$ cat config.mk
export PLATFORM = ihp-sg13g2
export DESIGN_NAME = accumulator_sequencer_flat
export DESIGN_NICKNAME = d
export VERILOG_FILES = /design/src/rtl/accumulator_sequencer_if.sv /design/src/rtl/accumulator_sequencer.sv /design/src/flat_wrapper.sv
export SDC_FILE = /design/constraint.sdc
export NUM_CORES = 1
export LEC_CHECK = 0
export ABC_AREA = 0
export BUFFER_PORTS_ARGS = -buffer_cell sg13g2_buf_2
export CORE_ASPECT_RATIO = 0.9
export CORE_UTILIZATION = 51
export DETAILED_ROUTE_END_ITERATION = 8
export PLACE_DENSITY = 0.86
export RECOVER_POWER = 25
export SLEW_MARGIN = 20
export SYNTH_ARGS = -nofsm -noshare
export SYNTH_HDL_FRONTEND = slang
export SYNTH_SLANG_ARGS = --single-unit
export TNS_END_PERCENT = 100
$ cat constraint.sdc
create_clock -name clk -period 1.2 [get_ports clk]
set_input_delay 0.24 -clock clk [delete_from_list [all_inputs] [get_ports clk]]
set_output_delay 0.24 -clock clk [all_outputs]
set_load 0.005 [all_outputs]
$ cat src/rtl/accumulator_sequencer_if.sv
// Command handshake plus datapath control bundle for accumulator_sequencer.
//   master : command source / datapath side (drives cmd_*, zf_in)
//   slave  : the sequencer (drives cmd_ready, bus_data, ctl_*, done, result_zf, op_count)
interface accumulator_sequencer_if #(
    parameter int unsigned DATA_W = 8
);
    localparam int unsigned CNT_W = 8;

    logic               cmd_valid;
    logic               cmd_ready;
    logic [1:0]         cmd_op;
    logic [DATA_W-1:0]  cmd_data;
    logic [DATA_W-1:0]  bus_data;
    logic               ctl_load_bus;
    logic               ctl_nla;
    logic               ctl_nlb;
    logic               ctl_ea;
    logic               ctl_eu;
    logic               ctl_sub;
    logic               ctl_bus_sel;
    logic               zf_in;
    logic               done;
    logic               result_zf;
    logic [CNT_W-1:0]   op_count;

    modport master (
        output cmd_valid, cmd_op, cmd_data, zf_in,
        input  cmd_ready, bus_data, ctl_load_bus, ctl_nla, ctl_nlb, ctl_ea,
               ctl_eu, ctl_sub, ctl_bus_sel, done, result_zf, op_count
    );

    modport slave (
        input  cmd_valid, cmd_op, cmd_data, zf_in,
        output cmd_ready, bus_data, ctl_load_bus, ctl_nla, ctl_nlb, ctl_ea,
               ctl_eu, ctl_sub, ctl_bus_sel, done, result_zf, op_count
    );
endinterface

$ cat src/rtl/accumulator_sequencer.sv
// Microsequencer for the 8-bit adder/accumulator datapath. Accepts one
// LDA/ADD/SUB/NOP command at a time and expands it into the control-line
// sequence IDLE -> FETCH -> XFER -> [EXEC] -> DONE.
// Ports:
//   clk, rst  : clock (rising edge), asynchronous active-high reset
//   bus.slave : cmd_valid/cmd_ready/cmd_op/cmd_data handshake, bus_data and
//               ctl_* datapath controls, zf_in from the datapath, done pulse,
//               result_zf and op_count status
module accumulator_sequencer #(
    parameter int unsigned DATA_W   = 8,
    parameter bit          SHOW_BUS = 1'b0
) (
    input  logic                    clk,
    input  logic                    rst,
    accumulator_sequencer_if.slave  bus
);
    localparam int unsigned CNT_W = 8;

    localparam logic [2:0] ST_IDLE  = 3'd0;
    localparam logic [2:0] ST_FETCH = 3'd1;
    localparam logic [2:0] ST_XFER  = 3'd2;
    localparam logic [2:0] ST_EXEC  = 3'd3;
    localparam logic [2:0] ST_DONE  = 3'd4;

    localparam logic [1:0] OP_NOP = 2'b00;
    localparam logic [1:0] OP_LDA = 2'b01;
    localparam logic [1:0] OP_SUB = 2'b11;

    logic [2:0]         state_q, state_d;
    logic [1:0]         op_q, op_d;
    logic [DATA_W-1:0]  data_q, data_d;

    logic               ready_q, ready_d;
    logic               done_q, done_d;
    logic               load_bus_q, load_bus_d;
    logic               nla_q, nla_d;
    logic               nlb_q, nlb_d;
    logic               eu_q, eu_d;
    logic               sub_q, sub_d;
    logic               bus_sel_q, bus_sel_d;
    logic [DATA_W-1:0]  bus_data_q, bus_data_d;
    logic               result_zf_q;
    logic [CNT_W-1:0]   op_count_q;

    // Next-state logic, then control decode of the next state/op so the
    // registered outputs line up with the state register.
    always_comb begin
        state_d    = state_q;
        op_d       = op_q;
        data_d     = data_q;
        ready_d    = 1'b0;
        done_d     = 1'b0;
        load_bus_d = 1'b0;
        nla_d      = 1'b1;
        nlb_d      = 1'b1;
        eu_d       = 1'b0;
        sub_d      = 1'b0;
        bus_sel_d  = 1'b0;
        bus_data_d = '0;

        case (state_q)
            ST_IDLE: begin
                if (bus.cmd_valid) begin
                    op_d    = bus.cmd_op;
                    data_d  = bus.cmd_data;
                    state_d = (bus.cmd_op == OP_NOP) ? ST_DONE : ST_FETCH;
                end
            end
            ST_FETCH: state_d = ST_XFER;
            ST_XFER:  state_d = (op_q == OP_LDA) ? ST_DONE : ST_EXEC;
            ST_EXEC:  state_d = ST_DONE;
            ST_DONE:  state_d = ST_IDLE;
            default:  state_d = ST_IDLE;
        endcase

        case (state_d)
            ST_IDLE: ready_d = 1'b1;
            ST_FETCH: begin
                load_bus_d = 1'b1;
                bus_sel_d  = SHOW_BUS;
                bus_data_d = data_d;
            end
            ST_XFER: begin
                load_bus_d = 1'b1;
                bus_sel_d  = SHOW_BUS;
                bus_data_d = data_d;
                if (op_d == OP_LDA) begin
                    nla_d = 1'b0;
                end else begin
                    nlb_d = 1'b0;
                end
            end
            ST_EXEC: begin
                eu_d  = 1'b1;
                nla_d = 1'b0;
                sub_d = (op_d == OP_SUB);
            end
            ST_DONE: done_d = 1'b1;
            default: ready_d = 1'b0;
        endcase
    end

    // State, latched command and registered control outputs.
    always_ff @(posedge clk or posedge rst) begin
        if (rst) begin
            state_q     <= ST_IDLE;
            op_q        <= OP_NOP;
            data_q      <= '0;
            ready_q     <= 1'b1;
            done_q      <= 1'b0;
            load_bus_q  <= 1'b0;
            nla_q       <= 1'b1;
            nlb_q       <= 1'b1;
            eu_q        <= 1'b0;
            sub_q       <= 1'b0;
            bus_sel_q   <= 1'b0;
            bus_data_q  <= '0;
            result_zf_q <= 1'b0;
            op_count_q  <= '0;
        end else begin
            state_q    <= state_d;
            op_q       <= op_d;
            data_q     <= data_d;
            ready_q    <= ready_d;
            done_q     <= done_d;
            load_bus_q <= load_bus_d;
            nla_q      <= nla_d;
            nlb_q      <= nlb_d;
            eu_q       <= eu_d;
            sub_q      <= sub_d;
            bus_sel_q  <= bus_sel_d;
            bus_data_q <= bus_data_d;
            // ZF from EXEC is registered by the datapath, so it is valid in DONE.
            if (state_q == ST_DONE) begin
                result_zf_q <= bus.zf_in;
                if (op_q != OP_NOP) begin
                    op_count_q <= op_count_q + CNT_W'(1);
                end
            end
        end
    end

    assign bus.cmd_ready    = ready_q;
    assign bus.done         = done_q;
    assign bus.ctl_load_bus = load_bus_q;
    assign bus.ctl_nla      = nla_q;
    assign bus.ctl_nlb      = nlb_q;
    assign bus.ctl_ea       = 1'b0;
    assign bus.ctl_eu       = eu_q;
    assign bus.ctl_sub      = sub_q;
    assign bus.ctl_bus_sel  = bus_sel_q;
    assign bus.bus_data     = bus_data_q;
    assign bus.result_zf    = result_zf_q;
    assign bus.op_count     = op_count_q;
endmodule

$ cat src/flat_wrapper.sv
// flat-port wrapper written by rule: the top's interface ports become plain ports
module accumulator_sequencer_flat 
#(
    parameter int unsigned DATA_W   = 8,
    parameter bit          SHOW_BUS = 1'b0
)
  (clk, rst, bus_cmd_valid, bus_cmd_op, bus_cmd_data, bus_zf_in, bus_cmd_ready, bus_bus_data, bus_ctl_load_bus, bus_ctl_nla, bus_ctl_nlb, bus_ctl_ea, bus_ctl_eu, bus_ctl_sub, bus_ctl_bus_sel, bus_done, bus_result_zf, bus_op_count);
  accumulator_sequencer_if #(.DATA_W(DATA_W)) bus_i ();
  input  logic clk;
  input  logic rst;
  input wire logic [$bits(bus_i.cmd_valid)-1:0] bus_cmd_valid;
  input wire logic [$bits(bus_i.cmd_op)-1:0] bus_cmd_op;
  input wire logic [$bits(bus_i.cmd_data)-1:0] bus_cmd_data;
  input wire logic [$bits(bus_i.zf_in)-1:0] bus_zf_in;
  output wire logic [$bits(bus_i.cmd_ready)-1:0] bus_cmd_ready;
  output wire logic [$bits(bus_i.bus_data)-1:0] bus_bus_data;
  output wire logic [$bits(bus_i.ctl_load_bus)-1:0] bus_ctl_load_bus;
  output wire logic [$bits(bus_i.ctl_nla)-1:0] bus_ctl_nla;
  output wire logic [$bits(bus_i.ctl_nlb)-1:0] bus_ctl_nlb;
  output wire logic [$bits(bus_i.ctl_ea)-1:0] bus_ctl_ea;
  output wire logic [$bits(bus_i.ctl_eu)-1:0] bus_ctl_eu;
  output wire logic [$bits(bus_i.ctl_sub)-1:0] bus_ctl_sub;
  output wire logic [$bits(bus_i.ctl_bus_sel)-1:0] bus_ctl_bus_sel;
  output wire logic [$bits(bus_i.done)-1:0] bus_done;
  output wire logic [$bits(bus_i.result_zf)-1:0] bus_result_zf;
  output wire logic [$bits(bus_i.op_count)-1:0] bus_op_count;
  assign bus_i.cmd_valid = bus_cmd_valid;
  assign bus_i.cmd_op = bus_cmd_op;
  assign bus_i.cmd_data = bus_cmd_data;
  assign bus_i.zf_in = bus_zf_in;
  assign bus_cmd_ready = bus_i.cmd_ready;
  assign bus_bus_data = bus_i.bus_data;
  assign bus_ctl_load_bus = bus_i.ctl_load_bus;
  assign bus_ctl_nla = bus_i.ctl_nla;
  assign bus_ctl_nlb = bus_i.ctl_nlb;
  assign bus_ctl_ea = bus_i.ctl_ea;
  assign bus_ctl_eu = bus_i.ctl_eu;
  assign bus_ctl_sub = bus_i.ctl_sub;
  assign bus_ctl_bus_sel = bus_i.ctl_bus_sel;
  assign bus_done = bus_i.done;
  assign bus_result_zf = bus_i.result_zf;
  assign bus_op_count = bus_i.op_count;
  accumulator_sequencer #(.DATA_W(DATA_W), .SHOW_BUS(SHOW_BUS)) u_core (.clk(clk), .rst(rst), .bus(bus_i));
endmodule
==> results.sh, run 1 <==
export IMPL_cts_made_buffers=9
export IMPL_die_height_um=102
export IMPL_fin_crit_sh_pct=84.8
export IMPL_cts_hold_buf=0
export IMPL_synth_top_area_cell="dfrbpq_1"
export IMPL_p_per_area_mw_per_mm2=1240
export IMPL_drtAntennaViolNets=0
export IMPL_syn2layout_area_growth_pct=21.1
export IMPL_ys_seq_area_share_pct=68.7
export IMPL_finalCriticalPeriod_ns=1.02
export IMPL_yosys_top_cells_count="dfrbpq_1, and2_1, inv_1, mux2_1, nor2_1"
export IMPL_ios=40
export IMPL_avgRoutedWirePerCell_um=23.8
export IMPL_max_cap_violations=0
export IMPL_critical_path_class="reg2reg"
export IMPL_cp_data_required_time_ns=1.29
export IMPL_drt_wl_total_um=4100
export IMPL_ys_types=19
export IMPL_grt_use_total_pct=5.57
export IMPL_taps=0
export IMPL_core_area_mm2=0.00478
export IMPL_setup_slack_ns=0.182
export IMPL_clk_latency_ns=0.21
export IMPL_cts_sink_count=36
export IMPL_fmax_mhz=982
export IMPL_grt_max_degree=9
export IMPL_slew_limit_headroom_pct=91.5
export IMPL_ys_warnings_count=1
export IMPL_vdd_drop_max_uv=7120
export IMPL_cp_data_arrival_time_ns=1.11
export IMPL_syn_area_per_cell_um2=22.5
export IMPL_p_leak_nw=123
export IMPL_row_count=17
export IMPL_rsz0062_at_grt="false"
export IMPL_final_core_utilization_pct=65.0
export IMPL_drv_fanout=0
export IMPL_final_nets=184
export IMPL_skew_ns=0.00350
export IMPL_drc=0
export IMPL_cp_end_kind="register"
export IMPL_cts_tree="built"
export IMPL_initial_core_util_pct=53.7
export IMPL_setup_violations=0
export IMPL_grt_pass1_wl_um=6640
export IMPL_hpwl_um=3200
export IMPL_synthCells=114
export IMPL_synth_ff_latch_count=36
export IMPL_slew_violations=0
export IMPL_grt_overflow=0
export IMPL_synth_top_area_share_pct=68.7
export IMPL_dieArea_mm2=0.0112
export IMPL_drt_iter0_drc=20
export IMPL_io_buffers=37
export IMPL_hold_viol=0
export IMPL_pre_cts_slack_ns=0.0807
export IMPL_yosysMostFrequentCell="dfrbpq_1"
export IMPL_path_clk_slew_ns=0.04
export IMPL_netlist_top_cells_area="dfrbpq_1, mux2_1, and2_1"
export IMPL_ctsResizeCount=0
export IMPL_antenna_found_initial=0
export IMPL_fp_dieW_um=110
export IMPL_firstDrtPassIters=4
export IMPL_worst_setup_path_start_kind="register"
export IMPL_vias=899
export IMPL_diodes=0
export IMPL_synth_top_flop_cell="dfrbpq_1"
export IMPL_path_max_fanout=6
export IMPL_drive_above_1_share_pct=28.5
export IMPL_root_buffer="buf_4"
export IMPL_place_gp_congestion=0.488
export IMPL_tightest_slew_ns=0.214
export IMPL_grt_pass1_vias=1006
export IMPL_setup_tns_ns=0
export IMPL_netlist_area_mm2=0.00257
export IMPL_cts_setup_buffers=0
export IMPL_status="finished, final reports clean"
export IMPL_ctsLongestPathBuffers=2
export IMPL_htree_num_levels=3
export IMPL_vias_per_cell=5.23
export IMPL_hp_class="in2reg"
## flip-flops by register name (all words and copies together), names as in the netlist
name	cells
u_core.bus.ctl_sub	1
u_core.op_q	2
u_core.bus.done	1
u_core.state_q	2
u_core.bus.cmd_ready	1
u_core.bus.ctl_eu	1
u_core.bus.ctl_nlb	1
u_core.bus.ctl_nla	1
u_core.data_q	8
u_core.bus.ctl_load_bus	1
u_core.bus.op_count	8
u_core.bus.bus_data	8
u_core.bus.result_zf	1
## logic make-up (layout without fill, tap and decap cells)
family	count (synthesis)	after routing	synth area share, %
buffers and inverters	16	73	4.31
XOR/XNOR	8	8	4.52
AO/OA/AOI/OAI	6	6	2.12
AND/OR/NAND/NOR	36	36	12.3
multiplexers	11	11	7.77
other	1	2	0.283
flip-flops	36	36	68.7
## where the power goes
part / total, mW / internal (mW) / switching, mW
Combinational: 0.819 / 0.462 / 0.357
Sequential: 2.47 / 2.31 / 0.160
Clock: 0.556 / 0.285 / 0.272
Total: 3.84 / 3.06 / 0.788
## worst paths after layout
path	from	to	slack [ns]	cells after the start
worst min-delay path	bus_zf_in	u_core.bus.result_zf	0.22	2
max in group asynchronous	rst	u_core.bus.ctl_eu	0.45	4
worst max-delay path	u_core.state_q[0]	u_core.bus.op_count[7]	0.18	5
min in group asynchronous	rst	u_core.bus.op_count[3]	0.34	2
worst max register to register	u_core.state_q[0]	u_core.bus.op_count[7]	0.18	5
worst min register to register	u_core.bus.op_count[7]	u_core.bus.op_count[7]	0.28	1
## critical path, stage by stage (launching register included)
cell and delay (ns):
dfrbpq_1 0.22, nor2_2 0.12, nand4_1 0.12, buf_1 0.15, nor3_1 0.15, xor2_1 0.13
## through the flow
step	cell area [um^2]	cells	hold WS, ns	power (mW)
2_1_floorplan	2570	115	0.264	2.96
3_3_place_gp	2970	159	0.267	3.29
3_5_place_dp	2970	159	0.275	3.34
4_1_cts	3120	172	0.208	3.89
5_1_grt	3110	172	0.197	4.05
6_report	3110	172	0.216	3.84
## layout by cell type (no fill, tap or decap), types with 5 or more instances in the layout
| master | synthesis | layout |
|---|---|---|
| and2_1 | 11 | 11 |
| buf_1 | 3 | 10 |
| buf_2 | 0 | 38 |
| buf_4 | 2 | 10 |
| dfrbpq_1 | 36 | 36 |
| inv_1 | 11 | 15 |
| mux2_1 | 11 | 11 |
| nor2_1 | 6 | 6 |
| xnor2_1 | 5 | 5 |
## cell type report
| type | count | area (um^2) |
|---|---|---|
| flip-flops and latches | 36 | 1760 |
| fillers | 234 | 1670 |
| multi-input cells | 61 | 686 |
| repair buffers | 49 | 432 |
| clock buffers | 9 | 131 |
| inverters | 11 | 59.9 |
| clock inverters | 4 | 21.8 |
| tie cells | 2 | 14.5 |
## metal layers
metal	vias to the layer above	wire length, um	share of wire (%)	GRT usage [%]
Metal5	-	0	0	0
Metal4	0	18	0.44	0
Metal1	504	-	-	-
Metal2	391	2430	59	15.4
Metal3	4	1650	40	7.91
Power figures use the tool's default switching activity.
==> inputs of run 2 (changes only) <==
Settings changed: CORE_UTILIZATION 51 to 46, PLACE_DENSITY 0.86 to 0.82.
Clock period 1.2 ns to 0.9 ns, I/O delays scaled along.
==> results.sh, run 2 (synthesis gave the netlist of run 1 again) <==
export IMPL_antenna_found_initial=0
export IMPL_total_power_mw=5.43
export IMPL_max_cap_violations=0
export IMPL_syn2layout_area_growth_pct=28.0
export IMPL_p_per_area_mw_per_mm2=1650
export IMPL_fin_crit_sh_pct=96.5
export IMPL_slew_violations=0
export IMPL_cp_end_kind="register"
export IMPL_grt_metal3_usage_pct=8.29
export IMPL_die_height_um=106
export IMPL_min_path_cells=2
export IMPL_finalCriticalPeriod_ns=0.868
export IMPL_final_fill_count=278
export IMPL_cp_data_arrival_time_ns=0.96
export IMPL_diodes=0
export IMPL_hp_start="bus_cmd_op[1]"
export IMPL_status="finished, final reports clean"
export IMPL_placed_area_mm2=0.00305
export IMPL_cts_sink_count=36
export IMPL_path_clk_slew_ns=0.04
export IMPL_grt_pass1_wl_um=6850
export IMPL_critical_path_class="reg2reg"
export IMPL_grt_overflow=0
export IMPL_cts_hold_buf=0
export IMPL_vias=970
export IMPL_busiest_layer="Metal2"
export IMPL_vdd_drop_max_uv=15700
export IMPL_place_gp_congestion=0.476
export IMPL_reg2regPathDepth=6
export IMPL_grt_util_metal4_pct=0
export IMPL_wl_metal2_um=2590
export IMPL_hold_path_end="u_core.op_q[1]"
export IMPL_path_max_fanout=3
export IMPL_rr_startpoint="u_core.op_q[0]"
export IMPL_setup_violations=0
export IMPL_drv_fanout=0
export IMPL_avgRoutedWirePerCell_um=24.3
export IMPL_row_count=18
export IMPL_rsz0062_at_grt="true"
export IMPL_ctsLongestPathBuffers=2
export IMPL_hp_class="in2reg"
export IMPL_core_area_mm2=0.00532
export IMPL_worst_setup_path_start_kind="register"
export IMPL_fmax_mhz=1150
export IMPL_initial_core_util_pct=48.2
export IMPL_root_buffer="buf_4"
export IMPL_layout_common_cells="buf_2, dfrbpq_1, buf_1, inv_1"
export IMPL_grt_use_total_pct=5.63
export IMPL_skew_ns=0.00423
export IMPL_metal3WireLength_um=1890
export IMPL_drt_iter0_drc=38
export IMPL_drc=0
export IMPL_cts_made_buffers=9
export IMPL_rrSetupSlack_ns=0.03
export IMPL_wl_metal4_um=88
export IMPL_cts_tree="built"
export IMPL_final_nets=198
export IMPL_setup_slack_ns=0.0317
export IMPL_dieArea_mm2=0.0120
export IMPL_hold_viol=0
export IMPL_firstDrtPassIters=4
export IMPL_clk_latency_ns=0.22
export IMPL_p_leak_nw=147
export IMPL_grt_pass1_vias=1038
export IMPL_slew_limit_headroom_pct=90.9
export IMPL_grt_max_degree=9
export IMPL_drtAntennaViolNets=0
export IMPL_tightest_slew_ns=0.228
export IMPL_fp_dieW_um=114
export IMPL_cp_data_required_time_ns=0.99
export IMPL_final_core_utilization_pct=61.7
export IMPL_metal2_usage_pct=15.1
export IMPL_final_area_mm2=0.00329
export IMPL_final_common_cell="buf_2"
export IMPL_ios=40
export IMPL_drive_above_1_share_pct=31.4
export IMPL_hpwl_um=3350
export IMPL_drt_wl_total_um=4570
export IMPL_timing_rr_end="u_core.state_q[1]"
export IMPL_vias_per_cell=5.16
export IMPL_taps=0
export IMPL_pre_cts_slack_ns=-0.0218
export IMPL_htree_num_levels=3
export IMPL_io_buffers=37
run 2: changes by cell type in the layout (fill, tap and decap cells not counted), sizes merged:
cell,delta
buf,+16
run 2: final cells by class:
cell class	instances	area, um^2	area share, %
clock buffer	11	145	4.42
clock inverter	4	21.8	0.663
inverter	11	59.9	1.82
multi-input combinational	61	715	21.8
sequential	36	1770	53.8
tie	2	14.5	0.442
timing repair buffer	63	561	17.1
run 2: worst max-delay path, stage by stage (launching register included):
cell and delay [ns]:
dfrbpq_1 0.18, buf_1 0.07, nor2b_2 0.10, nor3_2 0.11
buf_1 0.12, inv_1 0.06, o21ai_1 0.10
run 2: worst max-delay path by stage:
stage | start | endpoint | slack (ns)
final | u_core.op_q[0] | u_core.state_q[1] | 0.03
after global routing | u_core.bus.op_count[1] | u_core.bus.op_count[2] | -0.07
after CTS | u_core.op_q[0] | u_core.bus.ctl_sub | 0.008
after detailed placement | bus_cmd_valid | u_core.bus.bus_data[7] | -0.02
after global placement | bus_cmd_valid | u_core.bus.bus_data[1] | 0.007
after floorplan | u_core.state_q[0] | u_core.bus.op_count[5] | -0.02
run 2: per-layer routing:
metal   vias to the layer above  share of wire [%]
Metal4                        0                1.9
Metal2                      414                 57
Metal5                        -                  0
Metal3                       25                 41
Metal1                      531                  -
run 2: timing repair:
item                                    in CTS  in global routing
gates resized for setup                      0                  8
pin swaps                                    2                  2
endpoints found under the setup margin       2                 17
setup buffers                                2                  2
run 2: where the power goes:
part | internal, mW | total (mW) | switching (mW)
logic | 0.769 | 1.38 | 0.608
clock network | 0.404 | 0.778 | 0.374
registers | 3.09 | 3.27 | 0.183
run 2: stage by stage:
step                      hold slack, ns  TNS [ns]  instances
after floorplan                    0.264   -0.0242        115
after global routing               0.129    -0.370        188
after CTS                          0.149         0        186
after detailed placement           0.270    -0.130        169
after global placement             0.269         0        169
final                              0.161         0        188
